[src/rtl/seq_1011_frame_tx.sv]
// Serial frame transmitter for the 1011 link: sends the preamble, then the
// payload MSB-first, then idle gap zeros. Words arrive over VALID/READY.
module seq_1011_frame_tx #(
  parameter int DATA_W = 8,
  parameter int GAP    = 2,
  parameter int CNT_W  = 8
) (
  input  logic              CLK,
  input  logic              RST,
  input  logic              VALID,
  input  logic [DATA_W-1:0] DATA,
  output logic              READY,
  input  logic              ABORT,
  output logic              OUT,
  output logic              BUSY,
  output logic              DONE,
  output logic [CNT_W-1:0]  FRM_CNT
);

  localparam int LEN    = (DATA_W > GAP) ? DATA_W : GAP;
  localparam int CW     = $clog2(LEN + 4) + 1;
  localparam int GAP_M1 = (GAP > 0) ? GAP - 1 : 0;
  localparam logic [3:0] PRE = 4'b1011;

  typedef enum logic [1:0] {
    S_IDLE,
    S_PRE,
    S_DAT,
    S_GAP
  } state_t;

  state_t state, state_n;

  logic [CW-1:0]     bit_q, bit_n;
  logic [DATA_W-1:0] sr_q, sr_n;
  logic              out_q, out_n;
  logic              done_q, done_n;
  logic [CNT_W-1:0]  frm_q, frm_n;
  logic [1:0]        pre_idx;
  logic              last;

  // bit_q holds the index of the bit on OUT this cycle within its field
  assign last    = (bit_q == '0);
  assign pre_idx = bit_q[1:0] - 2'd1;

  always_ff @(posedge CLK) begin
    if (RST) begin
      state  <= S_IDLE;
      bit_q  <= '0;
      sr_q   <= '0;
      out_q  <= 1'b0;
      done_q <= 1'b0;
      frm_q  <= '0;
    end else begin
      state  <= state_n;
      bit_q  <= bit_n;
      sr_q   <= sr_n;
      out_q  <= out_n;
      done_q <= done_n;
      frm_q  <= frm_n;
    end
  end

  always_comb begin
    state_n = state;
    bit_n   = bit_q;
    sr_n    = sr_q;
    out_n   = 1'b0;
    done_n  = 1'b0;
    frm_n   = frm_q;
    unique case (state)
      S_IDLE: begin
        if (VALID) begin
          state_n = S_PRE;
          bit_n   = CW'(3);
          sr_n    = DATA;
          out_n   = PRE[3];
        end
      end
      S_PRE: begin
        if (!last) begin
          bit_n = bit_q - CW'(1);
          out_n = PRE[pre_idx];
        end else begin
          state_n = S_DAT;
          bit_n   = CW'(DATA_W - 1);
          out_n   = sr_q[DATA_W-1];
          sr_n    = sr_q << 1;
        end
      end
      S_DAT: begin
        if (!last) begin
          bit_n = bit_q - CW'(1);
          out_n = sr_q[DATA_W-1];
          sr_n  = sr_q << 1;
        end else if (GAP > 0) begin
          state_n = S_GAP;
          bit_n   = CW'(GAP_M1);
        end else begin
          state_n = S_IDLE;
          done_n  = 1'b1;
          frm_n   = frm_q + CNT_W'(1);
        end
      end
      S_GAP: begin
        if (!last) begin
          bit_n = bit_q - CW'(1);
        end else begin
          state_n = S_IDLE;
          done_n  = 1'b1;
          frm_n   = frm_q + CNT_W'(1);
        end
      end
      default: state_n = S_IDLE;
    endcase
    // a kill drops the rest of the frame without counting it
    if (ABORT && state != S_IDLE) begin
      state_n = S_IDLE;
      bit_n   = '0;
      out_n   = 1'b0;
      done_n  = 1'b0;
      frm_n   = frm_q;
    end
  end

  assign READY   = (state == S_IDLE);
  assign BUSY    = ~READY;
  assign OUT     = out_q;
  assign DONE    = done_q;
  assign FRM_CNT = frm_q;

endmodule
[config.mk]
export PLATFORM = ihp-sg13g2
export DESIGN_NAME = seq_1011_frame_tx
export DESIGN_NICKNAME = d
export VERILOG_FILES = /design/src/rtl/seq_1011_frame_tx.sv
export SDC_FILE = /design/constraint.sdc
export NUM_CORES = 1
export LEC_CHECK = 0
export BUFFER_PORTS_ARGS = -buffer_cell sg13g2_buf_2
export CAP_MARGIN = 5
export CELL_PAD_IN_SITES_DETAIL_PLACEMENT = 0
export CELL_PAD_IN_SITES_GLOBAL_PLACEMENT = 2
export CORE_ASPECT_RATIO = 1.75
export CORE_UTILIZATION = 40
export DETAILED_ROUTE_END_ITERATION = 7
export MAX_ROUTING_LAYER = Metal4
export PLACE_DENSITY_LB_ADDON = 0.1
export SKIP_LAST_GASP = 1
export SYNTH_ARGS = -nofsm -noshare
export SYNTH_HDL_FRONTEND = slang
export SYNTH_SLANG_ARGS = --single-unit
[constraint.sdc]
create_clock -name CLK -period 3.5 [get_ports CLK]
set_clock_uncertainty 0.2 [all_clocks]
set_input_delay 0.7 -clock CLK [delete_from_list [all_inputs] [get_ports CLK]]
set_output_delay 0.7 -clock CLK [all_outputs]
set_load 0.02 [all_outputs]
==> results.cfg, run 1 <==
[clocking]
cts_buffer_depth = 2
clock_latency_ns = 0.19
postCtsSetupBuffers = 0
cts_htree_levels = 2
holdBufCountCts = 0
cts_made_buffers = 5
root_buffer = buf_4
cts_sinks = 25
cts_tree = done
cts-resized-gates = 0
clk_pin_slew_ns = 0.05

[grt]
grt_pass1_wl_microns = 8060
grtUsageTotal_pct = 7.61
grt_pass1_vias = 1224
top_usage_layer = Metal2
use_metal3_pct = 6.14
metal4_usage_pct = 0
overflow = 0
antenna_found_initial = 0
use_metal2_pct = 17.2
grt_max_degree = 9

[timing]
tns_ns = 0
setup_viol = 0
worst_slew_pin_slew_ns = 0.454
drv_fanout = 0
rsz0062_at_grt = no
hold_viol = 0
finalMaxSlewViolations = 0
finalCriticalPeriod_ns = 1.81
max_freq_mhz = 553
period_share_pct = 51.7
relSlewSlack_pct = 81.9

[floorplan]
dieHeight_microns = 144
start_util_pct = 41.5
tapCellCount = 0
ioPinCount = 24
coreArea_sq_um = 6500
rows = 28
fp.dieW_microns = 97.1
die-area_sq_um = 14000

[cells_and_area]
seq_area_sq_um = 1220
num-fill-cells = 426
diodes = 0
nNetsFinal = 235
area_delta_synth_final_pct = 15.0
multi_input_area_sq_um = 1300
drive_above_1_share_pct = 15.2
final_util_pct = 47.8
fin_cells = 224
final_cell_mix = 25 x dfrbpq_1, 25 x tiehi, 23 x buf_2
fin_area_sq_um = 3110

[setup_path]
crit_family = simple AND/OR/NAND/NOR gates
regToRegStartpoint = state[1]$_SDFFE_PP0P_
rrSetupSlack_ns = 1.79
r2r_cells = 5
crit_slowest_cell = nand4_1
crit_buf_inv = 2
cp.required_ns = 3.37
path_cells = buf_2 > nor2b_1 > nand4_1 > buf_1 > or3_2 > a21oi_1
endpoint_kind = flop
critPathKind = in2reg
slowest_delay_ns = 0.35
start_kind = input pin
path_max_fanout = 8
timing.rr.end = sr_q[2]$_SDFFE_PP0P_
cp.arrival_ns = 1.68

[drt]
first_iter_violations = 84
routed-via-count = 1273
post-route-drc-count = 0
drt_pass1_iterations = 4
wl_per_cell_microns = 22.5
drt-total-wl_microns = 5040
viasPerCell = 5.68
ant_nets = 0

[synthesis]
synth-seq-area-share_pct = 45.3
syn-cell-area_sq_um = 2700
avgSynthCellArea_sq_um = 15.8
postSynthCellCount = 171
ys_seq_elements = 25
yosysWarnings = 1
yosysUniqueCellTypes = 29

[place]
gp_congestion = 0.553
port_buffers = 23
dp_cells = 216
dpl.hpwl_microns = 4010
placed_area_sq_um = 3020

[flow_run]
drv_cap = 0

[hold_path]
min_from = FRM_CNT[7]$_SDFFE_PP0P_
hold_path.class = reg2reg
whs_path_depth = 2
hold_end = FRM_CNT[7]$_SDFFE_PP0P_

[run_status]
status = complete, no violations

[power]
finalPower_uw = 765
p_per_area_nw_per_um2 = 246
p_leak_nw = 218
peakVddDrop_uv = 2400
## per-stage QoR
step	hold WS [ns]	worst slack, ns
floorplan	0.0980	1.88
global placement	0.109	1.48
detailed placement	0.120	1.47
CTS	0.135	1.68
global route	0.157	1.54
finish	0.132	1.69
## Yosys cell counts, drive strengths merged
master / number / area (sq um)
or3: 8 / 107
a21oi: 21 / 191
nor4: 3 / 43.5
buf: 11 / 131
nand2b: 12 / 109
or2: 1 / 10.9
and3: 3 / 38.1
a21o: 4 / 50.8
tiehi: 1 / 7.26
nand2: 12 / 87.1
mux2: 8 / 145
nor2: 11 / 79.8
nand3: 5 / 45.4
nor2b: 9 / 81.6
nand4: 3 / 32.7
and2: 2 / 18.1
dfrbpq: 25 / 1220
a22oi: 2 / 21.7
inv: 8 / 43.5
o21ai: 10 / 90.7
nor3: 7 / 70.8
a221oi: 2 / 29.0
xnor2: 3 / 43.5
## where the power goes
group          internal, mW  switching, mW  total (mW)
logic                0.0894          0.100       0.190
clock network        0.0555         0.0644       0.120
registers             0.435         0.0193       0.455
total                 0.580          0.184       0.765
## routing by layer
layer	vias up	part of all wire, %	wire, microns
Metal1	688	-	-
Metal2	548	64	3220
Metal3	37	33	1650
Metal4	0	3.4	170
Metal5	-	0	0
## how the worst max path moves through the flow
stage                     start                 endpoint  cells past startpoint
after floorplan           ABORT  FRM_CNT[3]$_SDFFE_PP0P_                      5
after global placement    ABORT  FRM_CNT[2]$_SDFFE_PP0P_                      6
after detailed placement  ABORT  FRM_CNT[2]$_SDFFE_PP0P_                      6
after CTS                 ABORT  FRM_CNT[2]$_SDFFE_PP0P_                      6
after global routing      ABORT  FRM_CNT[2]$_SDFFE_PP0P_                      6
final                     ABORT  FRM_CNT[2]$_SDFFE_PP0P_                      6
## flip-flops by register name, summed over array words and instances, names as in the netlist
register	flops
DONE	1
FRM_CNT	8
OUT	1
bit_q	5
sr_q	8
state	2
## cell type report
| type | count | share of cell area [%] |
|---|---|---|
| sequential | 25 | 39.4 |
| timing repair buffer | 32 | 8.81 |
| multi-input combinational | 126 | 41.7 |
| clock inverter | 3 | 0.525 |
| clock buffer | 5 | 2.34 |
| inverter | 8 | 1.40 |
| tie | 25 | 5.84 |
## worst register-to-register path: stages, from the launching register on
cell and delay, ns:
dfrbpq_1 0.21, buf_1 0.19, buf_1 0.19, or3_1 0.17, nand3_1 0.40, mux2_1 0.23
## cells by family after synthesis
logic type      synth area share [%]
compound gates                  14.2
xor+xnor                        1.61
buf+inv                         6.45
flops                           45.3
mux                             5.37
other cells                    0.269
simple gates                    26.8
Power figures use the tool's default switching activity.
==> run 2, diff against run 1 <==
Settings changed: CORE_UTILIZATION 40 to 34.
Clock period 3.5 ns to 1.57 ns, I/O delays scaled along.
==> run 2 against run 1 <==
Net effect: sequential power rose by 120%; die area rose by 12%; total power grew 130%; critical path type is now reg2reg; largest power group unchanged; first-iteration DRC count up 2.4%; sequential share of layout area shrank 1.3 points; via count up 4.0%; design area rose by 3.4%.
==> results.cfg, run 2 (synthesis gave the netlist of run 1 again) <==
[run_status]
status = complete, no violations

[clocking]
holdBufCountCts = 0
clock_latency_ns = 0.20
cts_buffer_depth = 2
cts_htree_levels = 2
root_buffer = buf_4
cts_made_buffers = 5
clk_pin_slew_ns = 0.06
cts_tree = done
postCtsSetupBuffers = 0
cts_sinks = 25
cts-resized-gates = 0

[timing]
drv_fanout = 0
hold_viol = 0
relSlewSlack_pct = 92.3
rsz0062_at_grt = no
period_share_pct = 93.4
finalMaxSlewViolations = 0
tns_ns = 0
max_freq_mhz = 682
worst_slew_pin_slew_ns = 0.194
finalCriticalPeriod_ns = 1.47
setup_viol = 0

[drt]
drt_pass1_iterations = 4
drt-total-wl_microns = 5180
first_iter_violations = 86
post-route-drc-count = 0
wl_per_cell_microns = 21.9
ant_nets = 0
viasPerCell = 5.59
routed-via-count = 1324

[cells_and_area]
area_delta_synth_final_pct = 18.9
nNetsFinal = 248
diodes = 0
num-fill-cells = 498
final_cell_mix = 25 x dfrbpq_1, 25 x tiehi, 25 x buf_2
drive_above_1_share_pct = 15.6
fin_area_sq_um = 3210

[grt]
grtUsageTotal_pct = 6.89
grt_pass1_wl_microns = 8330
grt_pass1_vias = 1282
overflow = 0
antenna_found_initial = 0
grt_max_degree = 9

[setup_path]
crit_slowest_cell = dfrbpq_1
path_cells = buf_1 > nor4_2 > nand4_1 > buf_2 > buf_2 > or3_2 > a21oi_1
critPathKind = reg2reg
endpoint_kind = flop
r2r_cells = 7
rrSetupSlack_ns = 0.10
cp.arrival_ns = 1.34
cp.required_ns = 1.44
timing.rr.end = FRM_CNT[5]$_SDFFE_PP0P_
path_max_fanout = 8
slowest_delay_ns = 0.19
start_kind = flop
cp_common_cell = buf_2
regToRegStartpoint = bit_q[2]$_SDFFE_PP0P_

[hold_path]
hold_end = FRM_CNT[7]$_SDFFE_PP0P_
hold_path.class = reg2reg
whs_path_depth = 2
min_from = FRM_CNT[7]$_SDFFE_PP0P_

[power]
p_leak_nw = 279
p_per_area_nw_per_um2 = 543
peakVddDrop_uv = 2840

[floorplan]
ioPinCount = 24
dieHeight_microns = 153
rows = 30
tapCellCount = 0
coreArea_sq_um = 7570
die-area_sq_um = 15700
start_util_pct = 35.7
fp.dieW_microns = 102

[place]
placed_area_sq_um = 3110
gp_congestion = 0.613
dpl.hpwl_microns = 4210
port_buffers = 23

[flow_run]
drv_cap = 0
run 2: changes by cell type in the layout (fill, tap and decap cells not counted), sizes merged:
cell,change
buf,+13
run 2: routing by layer:
metal | up-vias | track usage [%] | wire length [microns]
Metal5 | - | - | 0
Metal4 | 0 | 0.217 | 337
Metal3 | 60 | 5.97 | 1740
Metal2 | 545 | 14.8 | 3100
Metal1 | 719 | - | -
run 2: worst max path at each step:
stage / start / endpoint / slack, ns / cells after the start
after floorplan: state[1]$_SDFFE_PP0P_ / bit_q[3]$_SDFFE_PP0P_ / 0.23 / 6
after global placement: ABORT / FRM_CNT[5]$_SDFFE_PP0P_ / 0.09 / 7
after detailed placement: ABORT / FRM_CNT[5]$_SDFFE_PP0P_ / 0.09 / 7
after CTS: bit_q[1]$_SDFFE_PP0P_ / sr_q[6]$_SDFFE_PP0P_ / 0.10 / 4
after global routing: bit_q[2]$_SDFFE_PP0P_ / FRM_CNT[5]$_SDFFE_PP0P_ / 0.03 / 7
final: bit_q[2]$_SDFFE_PP0P_ / FRM_CNT[5]$_SDFFE_PP0P_ / 0.10 / 7
run 2: report_power, final:
| group | internal [mW] | total, mW | switching (mW) |
|---|---|---|---|
| logic | 0.222 | 0.463 | 0.241 |
| clock network | 0.124 | 0.272 | 0.148 |
| registers | 0.970 | 1.01 | 0.0390 |
run 2: critical path: cells and delay by family, from the launching register on:
kind                   cells  cell delay [ns]
DFF                        1             0.19
and+or+nand+nor            3             0.45
AOI/OAI and AO/OA          1             0.08
buffers and inverters      3             0.40
run 2: area by class of cell:
cell class / count / area, sq um / share of cell area (%)
clock buffer: 5 / 72.6 / 2.26
clock inverter: 3 / 16.3 / 0.508
inverter: 8 / 43.5 / 1.36
multi-input combinational: 126 / 1300 / 40.3
sequential: 25 / 1220 / 38.1
tie: 25 / 181 / 5.65
timing repair buffer: 45 / 379 / 11.8
run 2: per-stage QoR:
stage	instances	power [mW]	setup slack (ns)	hold slack, ns	util (%)
global route	237	1.84	0.0313	0.150	42.5
global placement	228	1.48	0.0918	0.100	41.1
floorplan	195	1.38	0.235	0.0980	-
CTS	236	1.75	0.100	0.124	42.3
finish	237	1.74	0.103	0.123	42.5
detailed placement	228	1.48	0.0900	0.110	41.1
==> run 3, diff against run 2 <==
Settings changed: ABC_AREA set to 1, CORE_UTILIZATION 34 to 32.
==> run 3 against run 2 <==
Net effect: utilization is 2.1 points lower; sequential cell count stayed put; first-iteration DRC count fell by 49%; design area down 4.2%; clock power about the same; sequential share of layout area grew 1.7 points; worst setup slack improved by 0.074 ns; cell count is 5.1% higher; synthesized area shrank 5.6%; die area increased by 0.18%; count of clock-buffer cells in the layout unchanged; register-to-register slack better by 0.07 ns; largest power group unchanged; highest routed layer unchanged.
==> results.cfg, run 3 <==
[drt]
routed-via-count = 1261
drt_pass1_iterations = 4
viasPerCell = 5.06
wl_per_cell_microns = 18.8
ant_nets = 0
drt-total-wl_microns = 4670
post-route-drc-count = 0
first_iter_violations = 44

[floorplan]
coreArea_sq_um = 7620
die-area_sq_um = 15700
fp.dieW_microns = 102
tapCellCount = 0
dieHeight_microns = 153
rows = 30
start_util_pct = 33.5
ioPinCount = 24

[synthesis]
synth_common_cells = 44 x nand2_1, 25 x dfrbpq_1, 22 x a21oi_1, 22 x inv_1, 20 x nor2_1
synth_area_leader_cell = dfrbpq_1
yosysUniqueCellTypes = 24
ys.flop_type = dfrbpq_1
netlist.area_leader.share_pct = 48.0
yosysMostFrequentCell = nand2_1
postSynthCellCount = 186
synth-seq-area-share_pct = 48.0
synth_area_leaders = dfrbpq_1 48%, nand2_1 13%, a21oi_1 7.8%
ys_seq_elements = 25
syn-cell-area_sq_um = 2550
avgSynthCellArea_sq_um = 13.7
yosysWarnings = 1

[timing]
max_freq_mhz = 718
finalMaxSlewViolations = 0
drv_fanout = 0
hold_viol = 0
setup_viol = 0
tns_ns = 0
period_share_pct = 88.7
relSlewSlack_pct = 92.4
finalCriticalPeriod_ns = 1.39
worst_slew_pin_slew_ns = 0.192
rsz0062_at_grt = no

[clocking]
cts-resized-gates = 0
cts_htree_levels = 2
cts_buffer_depth = 2
cts_made_buffers = 5
clk_pin_slew_ns = 0.05
postCtsSetupBuffers = 0
clock_latency_ns = 0.20
root_buffer = buf_4
holdBufCountCts = 0
cts_tree = done
cts_sinks = 25

[setup_path]
endpoint_kind = flop
start_kind = flop
r2r_cells = 9
cp.required_ns = 1.45
cp.arrival_ns = 1.27
regToRegStartpoint = state[0]$_SDFFE_PP0P_
path_max_fanout = 7
rrSetupSlack_ns = 0.18
critPathKind = reg2reg
timing.rr.end = bit_q[3]$_SDFFE_PP0P_

[run_status]
status = complete, no violations

[grt]
antenna_found_initial = 0
grt_max_degree = 9
grt_pass1_wl_microns = 7660
overflow = 0
grt_pass1_vias = 1314
grtUsageTotal_pct = 6.26

[cells_and_area]
final_cell_mix = 44 x nand2_1, 26 x buf_2, 25 x dfrbpq_1, 25 x tiehi, 24 x inv_1
final_util_pct = 40.4
diodes = 0
nNetsFinal = 260
final_common_cell = nand2_1
drive_above_1_share_pct = 15.7
area_delta_synth_final_pct = 20.7

[flow_run]
drv_cap = 0

[power]
p_leak_nw = 286
peakVddDrop_uv = 9030
p_per_area_nw_per_um2 = 738

[place]
port_buffers = 23
dpl.hpwl_microns = 3700
gp_congestion = 0.595

[hold_path]
whs_path_depth = 2
min_from = RST
hold_end = FRM_CNT[4]$_SDFFE_PP0P_
hold_path.class = in2reg
-- run 3: cell types whose count changed in the layout (fill, tap and decap cells not counted), sizes merged, moves of 6 or more --
cell and delta:
mux2 -8, or3 -8, nand3 +8, o21ai -6, nor2 +11, buf -11
nand2b -10, inv +15, nand2 +34
-- run 3: where the power goes --
group          total (mW)  switching [mW]  internal [mW]
clock               0.275           0.151          0.124
sequential           1.16          0.0653           1.10
combinational       0.833           0.501          0.333
total                2.27           0.717           1.55
-- run 3: layout make-up --
type / instances / area [sq um]
clock buffer: 5 / 72.6
clock inverter: 3 / 16.3
fill: 533 / 4540
inverter: 23 / 132
multi-input combinational: 134 / 1160
sequential: 25 / 1220
tie: 25 / 181
timing repair buffer: 34 / 294
-- run 3: per-layer routing --
| metal | wire length, microns | GRT usage [%] |
|---|---|---|
| Metal2 | 2860 | 12.6 |
| Metal4 | 41 | 0.0927 |
| Metal3 | 1770 | 6.09 |
| Metal5 | 0 | - |
-- run 3: cell families after synthesis --
kind of cell | count (synthesis) | synth area share (%)
AND/OR/NAND/NOR | 100 | 31.7
XOR/XNOR | 5 | 2.85
flip-flops | 25 | 48.0
AO/OA/AOI/OAI | 29 | 10.7
other | 1 | 0.285
buffers and inverters | 26 | 6.33
-- run 3: worst max-delay path by stage --
| stage | startpoint | slack (ns) | endpoint |
|---|---|---|---|
| 5_1_grt | state[0]$_SDFFE_PP0P_ | 0.01 | sr_q[2]$_SDFFE_PP0P_ |
| 6_report | state[0]$_SDFFE_PP0P_ | 0.18 | bit_q[3]$_SDFFE_PP0P_ |
| 3_5_place_dp | state[0]$_SDFFE_PP0P_ | 0.15 | sr_q[2]$_SDFFE_PP0P_ |
| 2_1_floorplan | state[0]$_SDFFE_PP0P_ | 0.27 | bit_q[3]$_SDFFE_PP0P_ |
| 4_1_cts | state[0]$_SDFFE_PP0P_ | 0.13 | sr_q[2]$_SDFFE_PP0P_ |
| 3_3_place_gp | state[0]$_SDFFE_PP0P_ | 0.13 | bit_q[3]$_SDFFE_PP0P_ |
-- run 3: critical path: stages, from the launching register on --
cell,delay (ns)
dfrbpq_1,0.25
nor2_2,0.15
inv_1,0.12
nor2_1,0.12
inv_1,0.09
nand2_1,0.10
inv_1,0.09
nand2_1,0.05
nand2_1,0.05
nor2b_1,0.05
-- run 3: stage by stage --
| stage | total power, mW | cells | instance area [sq um] | worst slack, ns | hold slack (ns) |
|---|---|---|---|---|---|
| finish | 2.27 | 249 | 3080 | 0.177 | 0.0935 |
| global route | 2.44 | 249 | 3080 | 0.0104 | 0.0938 |
| CTS | 2.29 | 249 | 3080 | 0.126 | 0.0952 |
| detailed placement | 2.01 | 241 | 2990 | 0.151 | 0.0855 |
| global placement | 2.02 | 241 | 2990 | 0.132 | 0.0873 |
| floorplan | 1.80 | 210 | 2720 | 0.272 | 0.0664 |
